**config.mk**
```make
export PLATFORM = asap7
export DESIGN_NAME = core_status_responder
export DESIGN_NICKNAME = d
export VERILOG_FILES = /design/src/rtl/core_pkg.sv /design/src/rtl/sat_counter.sv /design/src/rtl/core_status_responder.sv
export SDC_FILE = /design/constraint.sdc
export NUM_CORES = 1
export LEC_CHECK = 0
export BUFFER_PORTS_ARGS = -buffer_cell BUFx4_ASAP7_75t_R
export CAP_MARGIN = 10
export CORE_ASPECT_RATIO = 0.8
export CORE_UTILIZATION = 55
export CORNER = BC
export DETAILED_ROUTE_END_ITERATION = 16
export PLACE_DENSITY = 0.8
export SYNTH_ARGS = -nofsm -noshare
export SYNTH_HDL_FRONTEND = slang
export SYNTH_SLANG_ARGS = --single-unit
```
**constraint.sdc**
```tcl
# times in ps, capacitances in fF
create_clock -name internal_clock -period 380 [get_ports internal_clock]
set_clock_uncertainty 15 [all_clocks]
set_input_delay 57 -clock internal_clock [delete_from_list [all_inputs] [get_ports internal_clock]]
set_output_delay 57 -clock internal_clock [all_outputs]
set_load 5 [all_outputs]
```
**src/rtl/core_pkg.sv**
```systemverilog
// Shared definitions for the core status responder: state encoding and opcode defaults.
package core_pkg;

    localparam int OP_W = 8;
    localparam logic [OP_W-1:0] HLT_OPCODE_DEF = 8'hFF;

    typedef enum logic [1:0] {
        RUN    = 2'd0,
        FLUSH  = 2'd1,
        HALTED = 2'd2
    } state_t;

endpackage

```
**src/rtl/sat_counter.sv**
```systemverilog
// Up-counter that sticks at all-ones instead of wrapping.
module sat_counter #(
    parameter int W = 8
) (
    input  logic         clk,
    input  logic         rst,
    input  logic         inc,
    output logic [W-1:0] count
);

    always_ff @(posedge clk or posedge rst) begin
        if (rst) begin
            count <= '0;
        end else if (inc && (count != {W{1'b1}})) begin
            count <= count + 1'b1;
        end
    end

endmodule

```
**src/rtl/core_status_responder.sv**
```systemverilog
// Core-side responder to the clock/flush controller: tracks halt, resume and
// branch-flush conditions from the phase strobes and keeps debug counters.
//
// state  | meaning
// RUN    | capturing on phase1, retiring on phase2
// FLUSH  | branch taken; discarding captures until FLUSH_CYCLES phase2 strobes pass
// HALTED | HLT retired; waiting for resume
module core_status_responder
    import core_pkg::*;
#(
    parameter logic [OP_W-1:0] HLT_OPCODE   = HLT_OPCODE_DEF,
    parameter int              FLUSH_CYCLES = 2,
    parameter int              CNT_W        = 8
) (
    input  logic             internal_clock,
    input  logic             reset,
    input  logic             enable,
    input  logic             phase1,
    input  logic             phase2,
    input  logic [OP_W-1:0]  opcode,
    input  logic             opcode_valid,
    input  logic             branch_taken,
    input  logic             resume,
    output logic             halted,
    output logic             flush_detected,
    output logic             stall,
    output logic [CNT_W-1:0] instr_count,
    output logic [CNT_W-1:0] flush_count
);

    localparam logic [3:0] FLUSH_LOAD = 4'(FLUSH_CYCLES);

    state_t          state, state_nx;
    logic [OP_W-1:0] cap_op, cap_op_nx;
    logic            cap_v, cap_v_nx;
    logic [3:0]      fcnt, fcnt_nx;
    logic            instr_inc;
    logic            flush_inc;

    always_comb begin
        state_nx  = state;
        cap_op_nx = cap_op;
        cap_v_nx  = cap_v;
        fcnt_nx   = fcnt;
        instr_inc = 1'b0;
        flush_inc = 1'b0;
        if (enable) begin
            case (state)
                RUN: begin
                    if (phase2) begin
                        cap_v_nx = 1'b0;
                        if (cap_v) begin
                            instr_inc = 1'b1;
                            if (cap_op == HLT_OPCODE) begin
                                state_nx = HALTED;
                            end else if (branch_taken) begin
                                state_nx  = FLUSH;
                                flush_inc = 1'b1;
                                fcnt_nx   = FLUSH_LOAD;
                            end
                        end
                    end
                    // phase1 loads after phase2 so a same-cycle capture survives
                    if (phase1) begin
                        cap_op_nx = opcode;
                        cap_v_nx  = opcode_valid;
                    end
                end
                FLUSH: begin
                    if (phase1) begin
                        cap_v_nx = 1'b0;
                    end
                    if (phase2) begin
                        if (fcnt <= 4'd1) begin
                            fcnt_nx  = 4'd0;
                            state_nx = RUN;
                        end else begin
                            fcnt_nx = fcnt - 4'd1;
                        end
                    end
                end
                HALTED: begin
                    if (resume) begin
                        state_nx = RUN;
                    end
                end
                default: state_nx = RUN;
            endcase
        end
    end

    always_ff @(posedge internal_clock or posedge reset) begin
        if (reset) begin
            state          <= RUN;
            cap_op         <= '0;
            cap_v          <= 1'b0;
            fcnt           <= 4'd0;
            halted         <= 1'b0;
            flush_detected <= 1'b0;
            stall          <= 1'b0;
            instr_count    <= '0;
        end else begin
            state          <= state_nx;
            cap_op         <= cap_op_nx;
            cap_v          <= cap_v_nx;
            fcnt           <= fcnt_nx;
            halted         <= (state_nx == HALTED);
            flush_detected <= (state_nx == FLUSH);
            stall          <= (state_nx != RUN);
            instr_count    <= instr_count + CNT_W'(instr_inc);
        end
    end

    sat_counter #(.W(CNT_W)) u_flush_cnt (
        .clk   (internal_clock),
        .rst   (reset),
        .inc   (flush_inc),
        .count (flush_count)
    );

endmodule
```
==> metrics.txt, run 1 <==
outcome complete, no violations; Longest Clk Path Bufs 2; fmax 4280 MHz; maxcap violations 0; Hold WC Path Type input port to flop; Cell Area, Synth 24.3 sq um; critical path's largest stage delay 65 ps; Via-to-Cell Ratio 6.09; Ys Warns 1; Worst Path Max Fanout 8; # hold bufs at CTS 0; WP data arrival 241 ps; 1st-iter DRT viols 26; # diodes 0; setup TNS 0 ps; Die H 7.94 microns; PortBufs 34; routability cong. 0.521; Final Hold Vio Count 0; startpoint types flop; register area share after synthesis 0.531; FP Rows 21; Slew Viols, Final 0; Unique masters post-synth 31; Max-slew headroom 0.357; worst-margin pin slew 206 ps; TritonCTS Sinks 34; register bit total from synthesis 34; Finished Layout Cells 266; cells after synthesis 153; Setup crit end kind flop; H-tree Lvls 2; Clock Latency Late Sink 37 ps; die width 9.43 microns; DR vias 1619; share of layout cells above drive strength 1 0.330; period utilization 0.615; wire length per cell 1.49 microns; Tmin final 234 ps; CP delay by family, top simple AND/OR/NAND/NOR gates; syn_area_per_cell 0.159 sq um; Lkg Pwr 16.3 nW; synthesis-to-layout area growth 26.6%; maximum vdd drop 5.40 mV; vias in the first global route 1602; Cell Chain, Critical Path AND3x4 > AND4x2 > AND3x2 > AND5x2 > XNOR2x1; CP max-delay cell DFFASRHQNx1; worst path bufs/invs 0; root buffer cell BUFx2; core box area 41.9 sq um; GRT Util Overall 0.0730; Overflow after GRT 0; CTS resizes 0; Top Ports 35; HPWL Detailed 312 microns; drt pass-1 iters 4; commonest cells after routing, fill and taps aside DFFASRHQNx1, TIEHIx1, BUFx4; TritonCTS Buffers 5; # DRC 0; post-placement cell count 260; largest net degree at the start of global routing 35; final setup vio count 0; DIE AREA 74.9 sq um; RSZ-0062 raised after global routing false; postcts setup bufs 0; crit path kind flop to flop; CTS clk-pin slew, worst paths 22 ps; P per Cell Area 17300 nW/um^2; first-pass GRT wire length 695 microns; CTS tree built; final WL 396 microns; Starting Density 0.579; Nets 241; antenna-violating nets left 0; required time worst endpoint 387 ps
[cell usage after synthesis]
| library cell | instances | share of area |
|---|---|---|
| AND2x2 | 2 | 0.0072 |
| AND3x1 | 5 | 0.018 |
| AND3x2 | 1 | 0.0042 |
| AND3x4 | 1 | 0.0084 |
| AND4x1 | 1 | 0.0042 |
| AND4x2 | 2 | 0.0096 |
| AND5x1 | 2 | 0.0096 |
| AND5x2 | 1 | 0.012 |
| AO21x1 | 8 | 0.029 |
| AOI21x1 | 4 | 0.019 |
| BUFx2 | 1 | 0.0030 |
| BUFx6f | 1 | 0.0060 |
| DFFASRHQNx1 | 34 | 0.53 |
| INVx1 | 25 | 0.045 |
| INVx3 | 1 | 0.0030 |
| NAND2x1 | 14 | 0.050 |
| NOR2x1 | 6 | 0.022 |
| OA21x2 | 12 | 0.050 |
| OAI21x1 | 2 | 0.0096 |
| OAI22x1 | 1 | 0.0060 |
| OR2x2 | 2 | 0.0072 |
| OR2x4 | 1 | 0.0048 |
| OR3x1 | 3 | 0.011 |
| OR3x4 | 1 | 0.0054 |
| OR4x1 | 4 | 0.017 |
| OR4x2 | 1 | 0.0048 |
| OR5x1 | 3 | 0.014 |
| OR5x2 | 1 | 0.0054 |
| TIEHIx1 | 1 | 0.0018 |
| XNOR2x1 | 4 | 0.029 |
| XNOR2x2 | 8 | 0.053 |
[logic make-up (layout without fill, tap and decap cells)]
family,after synthesis,after routing,synth area share
AO/OA/AOI/OAI,27,27,0.114
XOR/XNOR,12,12,0.0816
buffers and inverters,28,66,0.0570
flip-flops,34,34,0.531
other,1,34,0.00180
AND/OR/NAND/NOR,51,51,0.215
[final timing paths]
path | from | endpoint | slack, ps | cells after the start
hold reg to reg | cap_v | cap_v | 23 | 1
max in group asynchronous | reset | instr_count[6] | 257 | 2
setup reg to reg | state[1] | u_flush_cnt.count[5] | 146 | 5
hold / removal | opcode[3] | cap_op[3] | 22 | 2
setup / recovery | state[1] | u_flush_cnt.count[5] | 146 | 5
min in group asynchronous | reset | u_flush_cnt.count[4] | 60 | 2
[layout make-up]
type	instances	area, sq um
flip-flops and latches	34	12.9
fillers	220	11.2
clock buffers	6	0.539
multi-input cells	90	9.97
well taps	42	1.22
repair buffers	34	3.47
inverters	26	1.17
tie cells	34	1.49
[sequential cells by signal, summed over array words and instances (netlist names)]
register / count
cap_op: 8
instr_count: 8
u_flush_cnt.count: 8
fcnt: 4
state: 2
cap_v: 1
flush_detected: 1
halted: 1
stall: 1
[layer usage]
layer	global-route usage	up-vias	wire length [microns]
M4	0.0318	27	37
M1	-	609	-
M2	0.158	881	148
M5	0.0255	0	14
M3	0.144	102	195
M7	0	-	0
M6	0	0	0
[where the power goes]
part | internal (mW) | switching (mW)
Clock | 0.0296 | 0.0411
Sequential | 0.183 | 0.0441
Combinational | 0.119 | 0.115
[per-stage QoR]
| step | util | area (sq um) | power, mW | setup WS [ps] | hold WS (ps) |
|---|---|---|---|---|---|
| after floorplan | - | 25.7 | 0.405 | 167 | 21.9 |
| after global placement | 0.720 | 30.2 | 0.461 | 144 | 22.5 |
| after detailed placement | 0.720 | 30.2 | 0.465 | 142 | 23.2 |
| after CTS | 0.733 | 30.7 | 0.534 | 147 | 21.4 |
| after global routing | 0.733 | 30.7 | 0.549 | 144 | 19.9 |
| final | 0.733 | 30.7 | 0.532 | 146 | 22.3 |
No activity file was read; power rests on OpenSTA's default activity.
==> inputs of run 2 (changes only) <==
Settings changed: ABC_AREA set to 1, PLACE_DENSITY 0.8 to 0.79.
Clock period 380 ps to 223 ps, I/O delays scaled along.
==> metrics.txt, run 2 <==
Core Util, Final 0.731 (-0.00250); FP Rows 23 (+9.5%); TritonCTS Sinks 34 (unchanged); Unique masters post-synth 29 (-6.5%); Cell Area, Synth 28.2 sq um (+16%); Synth top cells by count DFFASRHQNx1, INVx1, NOR2x1; largest net degree at the start of global routing 35 (unchanged); pre-CTS setup slack 24.6 ps (-117 ps); FILL cells 260 (+18%); Seq. cell area 12.9 sq um (unchanged); first-pass GRT wire length 713 microns (+2.6%); TritonCTS Buffers 5 (unchanged); drt pass-1 iters 3 (-1); 1st-iter DRT viols 43 (+65%); Hold WC Path Type input port to asynchronous set/reset pin; # diodes 0 (unchanged); maxcap violations 0 (unchanged); Area after DPL 34.6 sq um (+14%); DIE AREA 84.1 sq um (+12%); Ys Warns 1 (unchanged); period utilization 0.902 (+0.287); wire length per cell 1.32 microns (-11%); Worst R2R End instr_count[5]; Die H 8.41 microns (+5.8%); register bit total from synthesis 34 (unchanged); RR Startpoint state[0]; vias in the first global route 1698 (+6.0%); internal cell power 678 uW (+100%); postcts setup bufs 0 (unchanged); PortBufs 34 (unchanged); Flop pwr share 0.368 (-0.059); top post-synthesis cells by area DFFASRHQNx1, NOR2x1, XOR2x2; final setup vio count 0 (unchanged); setup ws final 21.9 ps (-125 ps); Longest Clk Path Bufs 2 (unchanged); fmax 4970 MHz (+16%); # hold bufs at CTS 8 (+8); commonest cells after routing, fill and taps aside DFFASRHQNx1, TIEHIx1, BUFx4; Lkg Pwr 19.8 nW (+22%); Tmin final 201 ps (-32.5 ps); worst-margin pin slew 105 ps (-100 ps); synthesis-to-layout area growth 27.6%; register area share after synthesis 0.457 (-0.0740); startpoint types flop; Switching Fraction 0.398 (+0.0210); root buffer cell BUFx2; area of the multi-input gates 13.7 sq um (+38%); GRT Util Overall 0.0670 (-0.00602); Final Hold Vio Count 0 (unchanged); Worst Path Max Fanout 6 (-2); RSZ-0062 raised after global routing false; syn_area_per_cell 0.153 sq um (-3.4%); final WL 414 microns (+4.5%); FF-to-FF path depth 6 (+1); Comb pwr share 0.489 (+0.048); crit path kind flop to flop; CTS resizes 0 (unchanged); CTS clk-pin slew, worst paths 24 ps (about the same); antenna-violating nets left 0 (unchanged); outcome complete, no violations; Clock Latency Late Sink 38 ps (about the same); core box area 49.3 sq um (+18%); FF-to-FF setup slack 22 ps (-125 ps); Finished Cell Area 36.0 sq um (+17%); HPWL Detailed 320 microns (+2.5%); required time worst endpoint 232 ps (-156 ps); Max-slew headroom 0.671 (+0.314); P per Cell Area 31300 nW/um^2 (+81%); setup TNS 0 ps (unchanged); ys async rst share 1.00 (unchanged); maximum vdd drop 10.2 mV (+89%); Overflow after GRT 0 (unchanged); most frequent cell after synthesis DFFASRHQNx1; clock share of power 0.143 (+0.010); Top Ports 35 (unchanged); cells after synthesis 184 (+20%); share of the synthesized area in the top cell type 0.457 (-0.0740); Net Switching 448 uW (+120%); Largest regs cap_op x8, instr_count x8, u_flush_cnt.count x8; Via-to-Cell Ratio 5.45 (-10%); Starting Density 0.573 (-0.00645); Main synth FF type DFFASRHQNx1; routability cong. 0.545 (+4.5%); H-tree Lvls 2 (unchanged); die width 10.0 microns (+6.1%); Slew Viols, Final 0 (unchanged); WP data arrival 210 ps (-31 ps); Setup crit end kind flop; Power, Total 1.13 mW (+110%); # DRC 0 (unchanged); Nets 283 (+17%); DR vias 1711 (+5.7%); share of layout cells above drive strength 1 0.384 (+0.0540); CTS tree built; largest area contributor in the netlist DFFASRHQNx1
## run 2: cell families after synthesis
kind of cell | after synthesis | share of synthesized area
compound gates | 31 | 0.128
flops | 34 | 0.457
buf+inv | 32 | 0.0548
xor+xnor | 14 | 0.0801
other cells | 1 | 0.00155
simple gates | 72 | 0.279
## run 2: stage by stage
| step | std cells | hold WS (ps) |
|---|---|---|
| floorplan | 217 | 20.6 |
| global placement | 298 | 22.3 |
| detailed placement | 298 | 22.4 |
| CTS | 314 | 8.52 |
| global route | 314 | 7.64 |
| finish | 314 | 5.76 |
## run 2: worst max path at each step
| stage | startpoint | to | slack (ps) | cells after the start |
|---|---|---|---|---|
| detailed placement | phase2 | instr_count[5] | 25 | 8 |
| finish | state[0] | instr_count[5] | 22 | 6 |
| global route | state[0] | instr_count[5] | 18 | 6 |
| floorplan | state[1] | instr_count[5] | 31 | 6 |
| global placement | phase2 | instr_count[5] | 28 | 8 |
| CTS | state[0] | instr_count[5] | 22 | 6 |
## run 2: worst max-delay path: stages (launching register included)
cell and delay, ps:
DFFASRHQNx1 53, AND3x4 28, NAND2x2 17, NOR2x2 18, NAND3x1 19, NOR2x1 11, XOR2x2 25
## run 2: cell type report
class / instances / share of cell area
multi-input cells: 117 / 0.382
inverters: 31 / 0.0409
flip-flops and latches: 34 / 0.358
tie cells: 34 / 0.0413
clock buffers: 8 / 0.0235
repair buffers: 44 / 0.117
well taps: 46 / 0.0372
## run 2: power by group through the flow
stage	sequential, mW	combinational (mW)	clock (mW)
2_1_floorplan	0.415	0.447	0
3_3_place_gp	0.420	0.548	0
3_5_place_dp	0.422	0.550	0
4_1_cts	0.415	0.555	0.164
5_1_grt	0.421	0.574	0.170
6_report	0.414	0.551	0.161
## run 2: metal layers
layer / global-route usage / wire length [microns] / vias to the layer above
M2: 0.136 / 156 / 918
M7: 0 / 0 / -
M3: 0.132 / 204 / 71
M4: 0.0321 / 33 / 25
M5: 0.0293 / 20 / 0
M6: 0 / 0 / 0
M1: - / - / 697
==> inputs of run 3 (changes only) <==
Settings changed: CAP_MARGIN 10 to 20, SYNTH_HIERARCHICAL set to 1, SYNTH_MINIMUM_KEEP_SIZE set to 0.
==> metrics.txt, run 3 <==
Nets 307 (+8.5%); final WL 452 microns (+9.2%); commonest cells after routing, fill and taps aside INVx1, DFFASRHQNx1, TIEHIx1, BUFx4, NOR2x1; top post-synthesis cells by area DFFASRHQNx1, NOR2x1, NAND2x1; Via-to-Cell Ratio 5.45 (about the same); CTS tree built; Area after DPL 35.8 sq um (+3.6%); DR vias 1854 (+8.4%); Power, Total 1.06 mW (-6.0%); Slew Viols, Final 0 (unchanged); M3 WL 205 microns (+0.49%); Starting Density 0.565 (-0.00726); M4 routed WL 36 microns (+9.1%); DIE AREA 88.9 sq um (+5.6%); period utilization 0.933 (+0.0315); largest net degree at the start of global routing 27 (-23%); # DRC 0 (unchanged); CTS clk-pin slew, worst paths 26 ps (+3 ps); drt pass-1 iters 2 (-1); first-pass GRT wire length 797 microns (+12%); Synth top cells by count INVx1, DFFASRHQNx1, NOR2x1; share of the synthesized area in the top cell type 0.426 (-0.0308); CP delay by family, top simple AND/OR/NAND/NOR gates; RR Startpoint cap_v; Finished Layout Cells 340 (+8.3%); PortBufs 34 (unchanged); share of layout cells above drive strength 1 0.325 (-0.0590); die width 10.3 microns (+2.8%); Setup crit end kind flop; core box area 53.5 sq um (+8.6%); wire length per cell 1.33 microns (+0.83%); critical path's largest stage delay 48 ps (-5 ps); FF-to-FF path depth 11 (+5); Lkg Pwr 20.7 nW (+4.5%); RSZ-0062 raised after global routing false; synthesis-to-layout area growth 23.6%; Cell Chain, Critical Path INVx1 > NAND2x1 > NOR2x1 > OAI21x1 > NOR2x2 > INVx3 > NOR2x2 > INVx2 > NOR2x2 > NOR2x1 > OAI21x1; root buffer cell BUFx2; WP data arrival 219 ps (+9 ps); most common cell after layout, fill and taps aside INVx1; routability cong. 0.548 (+0.57%); maximum vdd drop 5.98 mV (-41%); FF-to-FF setup slack 15 ps (-7 ps); H-tree Lvls 2 (unchanged); Die H 8.64 microns (+2.7%); setup ws final 14.9 ps (-7.02 ps); required time worst endpoint 233 ps (+2 ps); startpoint types flop; largest area contributor in the netlist DFFASRHQNx1; syn_area_per_cell 0.143 sq um (-6.5%); 1st-iter DRT viols 23 (-47%); WL M2 191 microns (+22%); Final Hold Vio Count 0 (unchanged); Longest Clk Path Bufs 2 (unchanged); antenna-violating nets left 0 (unchanged); final setup vio count 0 (unchanged); Finished Cell Area 37.4 sq um (+3.8%); CP max-delay cell DFFASRHQNx1; FP Rows 24 (+4.3%); top routing layer used M5; Max-slew headroom 0.817 (+0.145); fmax 4810 MHz (-3.4%); worst-margin pin slew 58.7 ps (-46.6 ps); CP most frequent cell NOR2x2; Clock Latency Late Sink 39 ps (about the same); # diodes 0 (unchanged); pre-CTS setup slack 18.9 ps (-5.71 ps); Worst R2R End u_flush_cnt/count[5]; worst path bufs/invs 3 (+3); TritonCTS Buffers 5 (unchanged); HPWL Detailed 363 microns (+14%); setup TNS 0 ps (unchanged); Hold WC Path Type input port to asynchronous set/reset pin; vias in the first global route 1835 (+8.1%); Worst Path Max Fanout 5 (-1); Largest regs cap_op x8, instr_count x8, u_flush_cnt/count x8; crit path kind flop to flop; Ys Warns 33 (+32); Cell Area, Synth 30.3 sq um (+7.2%); outcome complete, no violations; Main synth FF type DFFASRHQNx1; cells after synthesis 211 (+15%); Top Ports 35 (unchanged); Unique masters post-synth 29 (unchanged); register area share after synthesis 0.426 (-0.0308); Tmin final 208 ps (+7.02 ps); register bit total from synthesis 34 (unchanged); post-placement cell count 323 (+8.4%); P per Cell Area 28300 nW/um^2 (-9.5%); Overflow after GRT 0 (unchanged); TritonCTS Sinks 34 (unchanged); most frequent cell after synthesis INVx1; maxcap violations 0 (unchanged); ys async rst share 1.00 (unchanged); GRT Util Overall 0.0686 (+0.00159); postcts setup bufs 0 (unchanged)
-- run 3: cell types whose count changed after synthesis, moves of 3 or more --
cell | before | now
INVx1 | 25 | 37
NAND2x1 | 17 | 25
NOR2x1 | 25 | 31
XOR2x2 | 13 | 9
AND3x1 | 4 | 1
BUFx6f | 0 | 3
NAND3x1 | 2 | 5
-- run 3: cells by family after synthesis --
kind of cell / share of synthesized area
AOI/OAI and AO/OA: 0.132
xor gates and xnor gates: 0.0535
buffers and inverters: 0.101
DFF: 0.426
other: 0.00289
and+or+nand+nor: 0.284
-- run 3: report_power, final --
| part | internal, mW | total [mW] | switching [mW] |
|---|---|---|---|
| logic | 0.219 | 0.491 | 0.272 |
| clock network | 0.0931 | 0.175 | 0.0821 |
| registers | 0.319 | 0.393 | 0.0732 |
| total | 0.631 | 1.06 | 0.428 |
-- run 3: final cells by class --
type	count	area, sq um
Fill cell	307	16.1
Multi-Input combinational cell	127	14.2
Sequential cell	34	12.9
Timing Repair Buffer	47	4.48
Inverter	42	2.01
Tie cell	34	1.49
Tap cell	48	1.40
Clock buffer	7	0.831
Clock inverter	1	0.0729
-- run 3: per-layer routing --
metal  vias to the layer above  global-route usage
M2                         992               0.163
M3                          81               0.122
M7                           -                   0
M6                           0                   0
M5                           0              0.0293
M4                          21              0.0237
M1                         760                   -
-- run 3: how the worst max path moves through the flow --
stage,from,to,cells after the start
5_1_grt,cap_v,u_flush_cnt/count[5],11
3_5_place_dp,phase2,u_flush_cnt/count[6],9
2_1_floorplan,cap_v,u_flush_cnt/count[5],12
6_report,cap_v,u_flush_cnt/count[5],11
4_1_cts,cap_v,u_flush_cnt/count[5],11
3_3_place_gp,phase2,u_flush_cnt/count[6],9
-- run 3: worst min-delay path, stage by stage --
cell	delay, ps
BUFx2	10
BUFx4	17
INVx1	22
-- run 3: repair_timing --
item	4_1_cts	5_1_grt
hold buffers	9	0
hold endpoints to repair	16	0
resized for setup	0	0
endpoints found under the setup margin	0	0
-- run 3: stage by stage --
stage,util,hold slack [ps]
after floorplan,-,15.7
after global placement,0.669,22.4
after detailed placement,0.669,22.5
after CTS,0.699,3.64
after global routing,0.699,3.88
final,0.699,4.88
